$ cat src/rtl/encoder_request_arbiter_pkg.sv
// Shared definitions for the encoder request arbiter: FSM state encoding and default sizing.
package encoder_request_arbiter_pkg;

   localparam int ARB_N_REQ_DEF    = 10;
   localparam int ARB_ID_W_DEF     = 4;
   localparam int ARB_MAX_HOLD_DEF = 16;

   typedef enum logic [1:0] {
      IDLE  = 2'd0,
      GRANT = 2'd1,
      GAP   = 2'd2
   } arb_state_t;

endpackage

$ cat src/rtl/encoder_request_arbiter_pick.sv
// Combinational winner picker: highest eligible index wins, or a rotating descending search
// starting just below the previous winner when ARB_ROUND_ROBIN_EN is defined.
module arb_priority_pick
   import encoder_request_arbiter_pkg::*;
#(
   parameter int N_REQ = ARB_N_REQ_DEF,
   parameter int ID_W  = ARB_ID_W_DEF
) (
   input  logic [N_REQ-1:0] elig,
   input  logic [ID_W-1:0]  base,
   output logic [N_REQ-1:0] onehot,
   output logic [ID_W-1:0]  id,
   output logic             any
);

`ifdef ARB_ROUND_ROBIN_EN
   // Walk from lowest to highest priority so the last hit (base-1, wrapping) wins.
   always_comb begin
      int idx;
      idx    = 0;
      onehot = '0;
      id     = '0;
      any    = |elig;
      for (int k = N_REQ - 1; k >= 0; k--) begin
         idx = (int'(base) + 2 * N_REQ - 1 - k) % N_REQ;
         if (elig[idx]) begin
            onehot      = '0;
            onehot[idx] = 1'b1;
            id          = ID_W'(idx);
         end
      end
   end
`else
   logic unused_base;
   assign unused_base = ^base;

   always_comb begin
      onehot = '0;
      id     = '0;
      any    = |elig;
      for (int i = 0; i < N_REQ; i++) begin
         if (elig[i]) begin
            onehot    = '0;
            onehot[i] = 1'b1;
            id        = ID_W'(i);
         end
      end
   end
`endif

endmodule

$ cat src/rtl/encoder_request_arbiter.sv
// Grant FSM sharing one resource among N_REQ requesters with hold timeout and block mask.
// Optional rotating priority is selected with the ARB_ROUND_ROBIN_EN macro.
module encoder_request_arbiter
   import encoder_request_arbiter_pkg::*;
#(
   parameter int N_REQ    = ARB_N_REQ_DEF,
   parameter int ID_W     = ARB_ID_W_DEF,
   parameter int MAX_HOLD = ARB_MAX_HOLD_DEF
) (
   input  logic             clk,
   input  logic             rst,
   input  logic             en,
   input  logic [N_REQ-1:0] req,
   output logic [N_REQ-1:0] grant,
   output logic [ID_W-1:0]  grant_id,
   output logic             grant_valid,
   output logic             timeout
);

   localparam int HOLD_W = (MAX_HOLD > 1) ? $clog2(MAX_HOLD) : 1;
   localparam logic [HOLD_W-1:0] HOLD_LAST = HOLD_W'(MAX_HOLD - 1);

   arb_state_t        state, state_nxt;
   logic [HOLD_W-1:0] hold_cnt, hold_cnt_nxt;
   logic [ID_W-1:0]   last_id, last_id_nxt;
   logic [N_REQ-1:0]  block, block_nxt;
   logic [N_REQ-1:0]  grant_nxt;
   logic [ID_W-1:0]   grant_id_nxt;
   logic              timeout_nxt;

   logic [N_REQ-1:0]  elig;
   logic [N_REQ-1:0]  win_onehot;
   logic [ID_W-1:0]   win_id;
   logic              win_any;
   logic              owner_req;

   assign elig      = req & ~block;
   assign owner_req = |(req & grant);

   arb_priority_pick #(
      .N_REQ (N_REQ),
      .ID_W  (ID_W)
   ) u_pick (
      .elig   (elig),
      .base   (last_id),
      .onehot (win_onehot),
      .id     (win_id),
      .any    (win_any)
   );

   always_ff @(posedge clk) begin
      if (rst) begin
         state       <= IDLE;
         hold_cnt    <= '0;
         last_id     <= '0;
         block       <= '0;
         grant       <= '0;
         grant_id    <= '0;
         grant_valid <= 1'b0;
         timeout     <= 1'b0;
      end else begin
         state       <= state_nxt;
         hold_cnt    <= hold_cnt_nxt;
         last_id     <= last_id_nxt;
         block       <= block_nxt;
         grant       <= grant_nxt;
         grant_id    <= grant_id_nxt;
         grant_valid <= |grant_nxt;
         timeout     <= timeout_nxt;
      end
   end

   // A block bit survives only while its requester keeps asking.
   always_comb begin
      state_nxt    = state;
      hold_cnt_nxt = hold_cnt;
      last_id_nxt  = last_id;
      block_nxt    = block & req;
      grant_nxt    = grant;
      grant_id_nxt = grant_id;
      timeout_nxt  = 1'b0;

      case (state)
         IDLE: begin
            if (en && win_any) begin
               grant_nxt    = win_onehot;
               grant_id_nxt = win_id;
               last_id_nxt  = win_id;
               hold_cnt_nxt = '0;
               state_nxt    = GRANT;
            end
         end
         GRANT: begin
            if (!owner_req) begin
               grant_nxt    = '0;
               grant_id_nxt = '0;
               state_nxt    = GAP;
            end else if ((MAX_HOLD != 0) && (hold_cnt == HOLD_LAST)) begin
               grant_nxt    = '0;
               grant_id_nxt = '0;
               timeout_nxt  = 1'b1;
               block_nxt    = (block & req) | grant;
               state_nxt    = GAP;
            end else if (hold_cnt != HOLD_LAST) begin
               hold_cnt_nxt = hold_cnt + 1'b1;
            end
         end
         GAP: begin
            hold_cnt_nxt = '0;
            state_nxt    = IDLE;
         end
         default: begin
            grant_nxt    = '0;
            grant_id_nxt = '0;
            hold_cnt_nxt = '0;
            state_nxt    = IDLE;
         end
      endcase
   end

endmodule

$ cat config.mk
export PLATFORM = ihp-sg13g2
export DESIGN_NAME = encoder_request_arbiter
export DESIGN_NICKNAME = d
export VERILOG_FILES = /design/src/rtl/encoder_request_arbiter_pkg.sv /design/src/rtl/encoder_request_arbiter_pick.sv /design/src/rtl/encoder_request_arbiter.sv
export SDC_FILE = /design/constraint.sdc
export NUM_CORES = 1
export LEC_CHECK = 0
export BUFFER_PORTS_ARGS = -buffer_cell sg13g2_buf_2
export CAP_MARGIN = 10
export CORE_ASPECT_RATIO = 0.9
export CORE_UTILIZATION = 55
export DETAILED_ROUTE_END_ITERATION = 8
export GPL_TIMING_DRIVEN = 0
export HOLD_SLACK_MARGIN = 0.1
export PLACE_DENSITY = 0.8
export SLEW_MARGIN = 20
export SYNTH_ARGS = -nofsm -noshare
export SYNTH_HDL_FRONTEND = slang
export SYNTH_SLANG_ARGS = --single-unit
$ cat constraint.sdc
create_clock -name clk -period 1.9 [get_ports clk]
set_clock_uncertainty 0.1 [all_clocks]
set_input_delay 0.19 -clock clk [delete_from_list [all_inputs] [get_ports clk]]
set_output_delay 0.19 -clock clk [all_outputs]
set_load 0.05 [all_outputs]
==> flow_summary.json, run 1 <==
{
  "maxCapViolations": 0,
  "leading_area_contributor_after_synthesis": "dfrbpq_1",
  "worst_min_path_start": "rst",
  "insertedDiodeCount": 0,
  "tritoncts": "built",
  "p_int_uw": 1170,
  "crit_path_end_kind": "register",
  "crit_arrival_ns": 1.82,
  "run_status": "finished, final reports clean",
  "synth.distinct_cells": 27,
  "critPathLaunch": "req[8]",
  "worstHoldPathType": "input port to register",
  "clk_latency_ns": 0.22,
  "port_buffers": 28,
  "nNetsFinal": 312,
  "globalplace.congestion": 0.487,
  "netlist.area_leader.share_pct": 48.5,
  "swShare_pct": 18.4,
  "htree_num_levels": 3,
  "fin_util_pct": 74.6,
  "yosysWarningCount": 1,
  "route.final.wire_length_mm": 6.76,
  "initial_core_util_pct": 59.2,
  "dieWidth_um": 116,
  "ant_nets": 0,
  "sequentialPowerShare_pct": 65.3,
  "power.net_switching_uw": 264,
  "fanout_violations": 0,
  "grt_antenna_before_repair": 0,
  "detail_route.drc_violations": 0,
  "max-clock-path-buffers": 2,
  "dominant_combinational_cell_family_by_area_after_synthesis": "simple AND/OR/NAND/NOR gates",
  "setup_viol": 0,
  "part_of_the_yosys_area_used_for_sequential_elements_pct": 48.5,
  "pwr-share-clk_pct": 22.9,
  "leakage_uw": 0.109,
  "synth-compound-area-share_pct": 15.7,
  "numPlacedInstances": 275,
  "dp.final_hpwl_mm": 5.18,
  "count_of_pins_on_the_block_boundary": 29,
  "startpoint_type": "input port",
  "fillers": 257,
  "grt_pass1_vias": 1805,
  "worst_setup_hold_path_clk_slew_ns": 0.04,
  "finalMaxSlewViolations": 0,
  "rows": 18,
  "die_h_um": 108,
  "tap_count": 0,
  "finalCritPeriodShare_pct": 96.2,
  "worst_path_max_delay_cell": "dlygate4sd3_1",
  "drt_pass1_iterations": 4,
  "syn_to_layout_area_delta_pct": 26.0,
  "worst_r2r_startpoint": "block[7]$_SDFF_PP0_",
  "global_route.overflow_total": 0,
  "grt_setup_unrepaired": "no",
  "num_vias": 1781,
  "period_minus_slack_ns": 1.83,
  "critPathRequiredTime_ns": 1.89,
  "cts.sink_count": 32,
  "post_synth_and_or_nand_nor_area_fraction_pct": 30.1,
  "wire_length_of_the_first_global_routing_pass_mm": 10.9,
  "drt_iter0_drc": 120,
  "grt_start_max_net_pins": 9,
  "die_area_um2": 12500,
  "cp_cell_sequence": "dlygate4sd3_1 > buf_2 > nand2b_1 > nand2_1 > or4_1 > buf_4 > a221oi_1 > buf_4 > buf_8 > buf_2 > a22oi_1 > nor2_1",
  "clockRootBuffer": "buf_4",
  "final_layout_size_suffix_gt1_share_pct": 15.2,
  "synth_cells": 210,
  "synthXorXnorAreaFrac_pct": 0,
  "slew-limit-headroom_pct": 89.5,
  "post_layout_nonfiller_instances": 297,
  "report.power.total_uw": 1440,
  "vdd_ir_drop_max_v": 0.00481,
  "netlist_top_cells_area": "dfrbpq_1 49%, nand2_1 8.1%, o21ai_1 4.8%",
  "achievable-frequency_ghz": 0.547,
  "summed_instance_area_of_the_synthesized_netlist_um2": 3230,
  "pwr-share-comb_pct": 11.8,
  "report.final.hold_viol_count": 0,
  "wl_per_cell_um": 22.8,
  "cts-buffers-inserted": 9,
  "worst_slew_pin_slew_ns": 0.262,
  "hold-worst-slack_ns": 0.118,
  "power_density_nw_per_um2": 353,
  "avgSynthCellArea_um2": 15.4,
  "share_of_cell_area_taken_by_muxes_after_synthesis_pct": 1.12,
  "viasPerCell": 6.00,
  "final.setup.tns_ns": 0,
  "coreArea_um2": 5450,
  "grt_util_all_layers_pct": 8.09,
  "worst-path-max-fanout": 8,
  "critical_path.max_stage_delay_ns": 0.36,
  "postSynthRegisterBits": 32,
  "worstSetupPathType": "input port to register"
}
-- synthesized netlist by cell type --
| cell | n |
|---|---|
| nand3_1 | 3 |
| mux2_1 | 2 |
| nand2_1 | 36 |
| o21ai_1 | 17 |
| buf_8 | 1 |
| nor4_1 | 2 |
| inv_1 | 8 |
| nor3_1 | 8 |
| a21o_1 | 1 |
| a221oi_1 | 7 |
| a21oi_1 | 12 |
| tiehi | 1 |
| nor2_1 | 17 |
| nor2b_1 | 9 |
| nand3b_1 | 1 |
| and3_1 | 5 |
| buf_4 | 2 |
| a22oi_1 | 12 |
| buf_1 | 6 |
| dfrbpq_1 | 32 |
| nand2b_2 | 2 |
| and2_1 | 6 |
| and4_1 | 3 |
| nand4_1 | 3 |
| or2_2 | 2 |
| nand2b_1 | 9 |
| or4_1 | 3 |
-- cell usage in the layout, fill, tap and decap left out, drive strengths merged, types with 3 or more instances in the layout --
cell type    Yosys  final
dlygate4sd3      0     10
o21ai           17     17
a21oi           12     12
nand3            3      3
inv              8      8
nor2b            9      9
nor2            17     17
nor3             8      8
nand4            3      3
and4             3      3
and3             5      5
nand2b          11     11
buf              9     55
a22oi           12     12
or4              3      3
dfrbpq          32     32
and2             6      6
a221oi           7      7
tiehi            1     32
nand2           36     36
-- flip-flops by register name (all words and copies together), names as in the netlist --
| name | flops |
|---|---|
| grant_valid | 1 |
| block | 10 |
| state | 2 |
| hold_cnt | 4 |
| grant | 10 |
| timeout | 1 |
| grant_id | 4 |
-- final cells by class --
| cell class | count | area [um^2] | area share (%) |
|---|---|---|---|
| flip-flops and latches | 32 | 1570 | 38.5 |
| multi-input cells | 160 | 1520 | 37.2 |
| repair buffers | 47 | 484 | 11.9 |
| tie cells | 32 | 232 | 5.71 |
| clock buffers | 9 | 131 | 3.21 |
| plain buffers | 9 | 96.2 | 2.36 |
| inverters | 8 | 43.5 | 1.07 |
-- worst paths after layout --
path / end / slack [ns] / cells after the start
setup / recovery: grant[5]$_SDFF_PP0_ / 0.07 / 12
hold / removal: block[3]$_SDFF_PP0_ / 0.12 / 3
setup reg to reg: grant[5]$_SDFF_PP0_ / 0.20 / 10
hold reg to reg: grant_id[3]$_SDFFE_PP0P_ / 0.20 / 2
-- per-layer routing --
metal	wire, um	global-route usage, %
Metal3	3160	13.1
Metal4	309	0.163
Metal5	21	0
Metal2	3270	20.2
-- critical path, delay by kind of cell --
kind                   cells  cell delay (ns)
AND/OR/NAND/NOR            4             0.46
buffers and inverters      6             0.92
AO/OA/AOI/OAI              2             0.25
-- logic make-up after synthesis --
group                  after synthesis
buffers and inverters               17
AND/OR/NAND/NOR                    109
flip-flops                          32
AO/OA/AOI/OAI                       49
other                                1
multiplexers                         2
-- power groups by stage --
stage / Clock (uW) / Sequential (uW) / Combinational (uW)
2_1_floorplan: 0 / 965 / 84.4
3_3_place_gp: 0 / 946 / 146
3_5_place_dp: 0 / 947 / 150
4_1_cts: 339 / 937 / 163
5_1_grt: 371 / 937 / 184
6_report: 329 / 937 / 169
-- stage by stage --
stage	instance area (um^2)	setup slack, ns
global placement	3710	0.172
finish	4070	0.0714
global route	4070	0.00786
CTS	4050	0.00801
detailed placement	3750	-0.0304
floorplan	3450	0.378
-- what timing repair did --
action / CTS / global route
hold buffers: 10 / 0
setup buffers: 0 / 3
endpoints found under the setup margin: 0 / 8
hold endpoints to repair: 10 / 0
resized for setup: 0 / 1
(Power assumes the default switching activity.)
==> run 2: changes to the inputs <==
Settings changed: CORE_UTILIZATION 55 to 57, PLACE_DENSITY 0.8 to 0.82.
==> run 2 against run 1 <==
Hold slack got worse by 0.0067 ns; sequential power about the same; die area decreased by 2.4%; global-route usage decreased by 0.21 points; wire length decreased by 2.8%; combinational power about the same; via count decreased by 3.5%; clock power decreased by 2%; utilization increased by 1.5 points; non-clock buffer count increased by 1; first-iteration DRC count decreased by 12%; sequential share of layout area decreased by 0.069 points; largest power group unchanged; highest routed layer is now Metal4.
==> flow_summary.json, run 2 (synthesis gave the netlist of run 1 again) <==
{
  "viasPerCell": 5.77,
  "maxCapViolations": 0,
  "rows": 18,
  "wire_length_of_the_first_global_routing_pass_mm": 10.2,
  "ff2ff_setup_slack_ns": 0.17,
  "vdd_ir_drop_max_v": 0.00449,
  "die_h_um": 106,
  "max-clock-path-buffers": 2,
  "dp.final_hpwl_mm": 5.06,
  "htree_num_levels": 3,
  "finalCritPeriodShare_pct": 95.6,
  "dieWidth_um": 114,
  "worstHoldPathType": "input port to register",
  "number_of_cells_traversed_by_the_worst_register_to_register_path": 10,
  "crit_path_end_kind": "register",
  "route.final.wire_length_mm": 6.57,
  "worst_slew_pin_slew_ns": 0.315,
  "syn_to_layout_area_delta_pct": 26.2,
  "largestRegisters": "block (10), grant (10)",
  "insertedDiodeCount": 0,
  "critical_path.max_stage_delay_ns": 0.36,
  "placedInstanceArea_um2": 3750,
  "finalMaxSlewViolations": 0,
  "grt_start_max_net_pins": 9,
  "grt_util_all_layers_pct": 7.87,
  "drt_iter0_drc": 106,
  "worst_min_path_start": "rst",
  "min_path_cells": 4,
  "fillers": 257,
  "startpoint_type": "input port",
  "fanout_violations": 0,
  "slew-limit-headroom_pct": 87.4,
  "wl_metal4_um": 263,
  "tap_count": 0,
  "crit_arrival_ns": 1.81,
  "worst-path-max-fanout": 8,
  "clk_latency_ns": 0.22,
  "tritoncts": "built",
  "r2r_end": "grant[7]$_SDFF_PP0_",
  "numPlacedInstances": 275,
  "period_minus_slack_ns": 1.82,
  "worst_setup_hold_path_clk_slew_ns": 0.04,
  "commonest_cells_after_routing_fill_and_taps_aside": "36 x nand2_1, 32 x dfrbpq_1, 32 x tiehi",
  "grt_pass1_vias": 1704,
  "fin_ws_ns": 0.0834,
  "register_area_um2": 1570,
  "multi_input_area_um2": 1520,
  "initial_core_util_pct": 60.3,
  "leakage_uw": 0.101,
  "drt_pass1_iterations": 4,
  "num_vias": 1718,
  "postLayoutCellArea_um2": 4080,
  "cts-buffers-inserted": 9,
  "globalplace.congestion": 0.457,
  "wl_per_cell_um": 22.1,
  "detail_route.drc_violations": 0,
  "cts.sink_count": 32,
  "coreArea_um2": 5360,
  "worst_hold_end": "block[0]$_SDFF_PP0_",
  "post_layout_nonfiller_instances": 298,
  "worst_r2r_startpoint": "block[5]$_SDFF_PP0_",
  "final_layout_size_suffix_gt1_share_pct": 15.1,
  "nNetsFinal": 313,
  "global_route.overflow_total": 0,
  "run_status": "finished, final reports clean",
  "count_of_pins_on_the_block_boundary": 29,
  "grt_setup_unrepaired": "no",
  "worst_path_max_delay_cell": "dlygate4sd3_1",
  "worstSetupPathType": "input port to register",
  "cp_cell_sequence": "dlygate4sd3_1 > buf_2 > nand2b_1 > nand2_1 > or4_1 > buf_4 > a221oi_1 > buf_4 > buf_8 > buf_2 > a22oi_1 > nor2_1",
  "critPathRequiredTime_ns": 1.89,
  "power_density_nw_per_um2": 350,
  "post-place-ws_ns": -0.0720,
  "route.metal3.wl_mm": 3.02,
  "achievable-frequency_ghz": 0.550,
  "ant_nets": 0,
  "clockRootBuffer": "buf_4",
  "setup_viol": 0,
  "report.power.total_uw": 1430,
  "report.final.hold_viol_count": 0,
  "die_area_um2": 12200,
  "layout.cells.most_common": "nand2_1",
  "wirelength_metal2_mm": 3.28,
  "grt_antenna_before_repair": 0,
  "port_buffers": 28
}
[run 2: cell types whose count changed in the layout (fill, tap and decap cells not counted), sizes merged]
cell,delta
buf,+1
[run 2: area by class of cell]
class	count	share of cell area, %
clock buffer	9	3.20
sequential	32	38.5
timing repair buffer	48	12.1
buffer	9	2.36
inverter	8	1.07
tie	32	5.70
multi-input combinational	160	37.2
[run 2: critical path, delay by kind of cell]
kind                   cells  cell delay, ns
AOI/OAI and AO/OA          2            0.25
buffers and inverters      6            0.90
and+or+nand+nor            4            0.47
[run 2: worst max path at each step]
stage                                     endpoint                start  cells past startpoint  slack, ns
final                          grant[7]$_SDFF_PP0_               req[8]                     12       0.08
after global routing           grant[7]$_SDFF_PP0_               req[8]                     12      0.004
after global placement         grant[2]$_SDFF_PP0_               req[7]                     10       0.18
after floorplan           grant_id[2]$_SDFFE_PP0P_  block[5]$_SDFF_PP0_                      8       0.38
after detailed placement       grant[7]$_SDFF_PP0_               req[7]                     11      -0.07
after CTS                      grant[7]$_SDFF_PP0_               req[8]                     12       0.02
[run 2: per-layer routing]
| layer | vias to the layer above | part of all wire, % | global-route usage [%] |
|---|---|---|---|
| Metal1 | 909 | - | - |
| Metal5 | - | 0 | 0 |
| Metal3 | 60 | 46 | 13.4 |
| Metal2 | 749 | 50 | 18.3 |
| Metal4 | 0 | 4.0 | 0.356 |
[run 2: through the flow]
step	hold WS (ns)	TNS (ns)	utilization (%)
finish	0.111	0	76.1
global route	0.113	0	76.1
CTS	0.106	0	75.7
detailed placement	0.186	-0.228	70.1
global placement	0.183	0	69.2
floorplan	0.164	0	-
[run 2: power by group]
group / internal (uW) / switching, uW
Clock: 173 / 149
Combinational: 69.9 / 101
Sequential: 930 / 6.80
Total: 1170 / 256
[run 2: what timing repair did]
action	in CTS	in global routing
setup buffers	1	3
pin swaps	1	0
resized for setup	0	1
setup endpoints to repair	3	8
cloned	0	0
hold buffers	10	0
hold endpoints to repair	10	0
==> run 3: changes to the inputs <==
Clock period 1.9 ns to 1.7 ns, I/O delays scaled along.
==> run 3 against run 2 <==
Die area did not move; flip-flop and latch count unchanged; cell count is 1.3% higher; sequential power grew 12%; critical endpoint unchanged; wire length up 2.8%; cell area up 2.0%; highest routed layer is now Metal5; via count is 2.3% higher.
==> flow_summary.json, run 3 (synthesis gave the netlist of run 1 again) <==
{
  "die_h_um": 106,
  "swShare_pct": 18.1,
  "tritoncts": "built",
  "p_int_uw": 1310,
  "coreArea_um2": 5360,
  "crit_arrival_ns": 1.62,
  "route.final.wire_length_mm": 6.76,
  "die_area_um2": 12200,
  "grt_start_max_net_pins": 9,
  "worst_slew_pin_slew_ns": 0.290,
  "hold-worst-slack_ns": 0.112,
  "power_density_nw_per_um2": 386,
  "layout.cells.most_common": "nand2_1",
  "viasPerCell": 5.82,
  "finalMaxSlewViolations": 0,
  "critPathRequiredTime_ns": 1.70,
  "worst-path-max-fanout": 8,
  "worstSetupPathType": "register to register",
  "dieWidth_um": 114,
  "drt_iter0_drc": 133,
  "critical_path.max_stage_delay_ns": 0.20,
  "maxCapViolations": 0,
  "wl_per_cell_um": 22.4,
  "final.setup.tns_ns": 0,
  "clockRootBuffer": "buf_4",
  "leakage_uw": 0.0983,
  "worst_setup_hold_path_clk_slew_ns": 0.04,
  "achievable-frequency_ghz": 0.617,
  "count_of_pins_on_the_block_boundary": 29,
  "final_layout_size_suffix_gt1_share_pct": 18.2,
  "pwr-share-comb_pct": 12.2,
  "power.net_switching_uw": 290,
  "report.final.hold_viol_count": 0,
  "run_status": "finished, final reports clean",
  "nNetsFinal": 317,
  "syn_to_layout_area_delta_pct": 28.7,
  "rows": 18,
  "sequentialPowerShare_pct": 65.3,
  "num_vias": 1757,
  "critical-path-top-cell-by-count": "buf_4",
  "detail_route.drc_violations": 0,
  "fillers": 245,
  "cp_cell_sequence": "nand2b_2 > nand4_1 > or4_1 > buf_4 > a221oi_1 > buf_4 > buf_8 > buf_4 > a22oi_1 > nor2_2",
  "insertedDiodeCount": 0,
  "grt_antenna_before_repair": 0,
  "period_minus_slack_ns": 1.62,
  "finalCritPeriodShare_pct": 95.3,
  "worstHoldPathType": "input port to register",
  "critPathTopFamily": "simple AND/OR/NAND/NOR gates",
  "slew-limit-headroom_pct": 88.4,
  "startpoint_type": "register",
  "placedInstanceArea_um2": 3750,
  "clk_latency_ns": 0.23,
  "cts-buffers-inserted": 9,
  "ant_nets": 0,
  "setup_viol": 0,
  "vdd_ir_drop_max_v": 0.00222,
  "crit_path_end_kind": "register",
  "globalplace.congestion": 0.457,
  "largestRegisters": "block (10), grant (10)",
  "commonest_cells_after_routing_fill_and_taps_aside": "34 x nand2_1, 32 x tiehi, 29 x dfrbpq_1, 29 x buf_2, 17 x o21ai_1",
  "multi_input_area_um2": 1540,
  "port_buffers": 28,
  "pwr-share-clk_pct": 22.5,
  "max-clock-path-buffers": 2,
  "grt_pass1_vias": 1732,
  "register_area_um2": 1570,
  "global_route.overflow_total": 0,
  "initial_core_util_pct": 60.3,
  "drt_pass1_iterations": 4,
  "cts.sink_count": 32,
  "htree_num_levels": 3,
  "dp.final_hpwl_mm": 5.06,
  "postLayoutCellArea_um2": 4160,
  "wire_length_of_the_first_global_routing_pass_mm": 10.3,
  "grt_util_all_layers_pct": 8.01,
  "path_buf_inv": 4,
  "worst_path_max_delay_cell": "or4_1",
  "fanout_violations": 0,
  "tap_count": 0
}
## run 3: cell type report
class                      count  area share (%)
timing repair buffer          52            13.1
clock buffer                   9            3.14
multi-input combinational    160            37.0
sequential                    32            37.8
tie                           32            5.59
buffer                         9            2.31
inverter                       8            1.05
## run 3: final timing paths
path                                 start                  endpoint  slack [ns]  cells past startpoint
setup reg to reg       block[5]$_SDFF_PP0_       grant[7]$_SDFF_PP0_        0.08                     10
hold / removal                         rst        timeout$_SDFF_PP0_        0.11                      3
hold reg to reg   grant_id[0]$_SDFFE_PP0P_  grant_id[0]$_SDFFE_PP0P_        0.19                      2
setup / recovery       block[5]$_SDFF_PP0_       grant[7]$_SDFF_PP0_        0.08                     10
## run 3: power by group through the flow
stage	clock, uW	combinational, uW	sequential [uW]
5_1_grt	404	212	1050
4_1_cts	367	186	1050
6_report	360	196	1050
3_3_place_gp	0	163	1060
3_5_place_dp	0	169	1060
2_1_floorplan	0	94.3	1080
## run 3: repair_timing
item / CTS / global route
hold buffers: 11 / 0
gates resized for setup: 1 / 11
setup buffers: 2 / 5
hold endpoints to repair: 10 / 0
endpoints found under the setup margin: 9 / 21
pin swaps: 1 / 5
## run 3: routing by layer
metal	up-vias	wire length (um)	track usage, %
Metal1	917	-	-
Metal2	781	3400	18.6
Metal3	54	3050	13.7
Metal4	5	262	0.356
Metal5	-	41	0
## run 3: worst reg2reg max path: cells and delay by family (launching register included)
kind	cells	stage delay [ns]
AND/OR/NAND/NOR	4	0.55
buffers and inverters	4	0.43
AO/OA/AOI/OAI	2	0.23
flip-flops	1	0.19
## run 3: stage by stage
step	setup WS [ns]	util, %	instances	power [uW]
after floorplan	0.178	-	241	1170
after global placement	-0.00171	69.2	269	1220
after detailed placement	-0.252	70.1	275	1230
after CTS	0.0245	76.2	297	1600
after global routing	-0.0237	77.6	302	1660
final	0.0798	77.6	302	1600
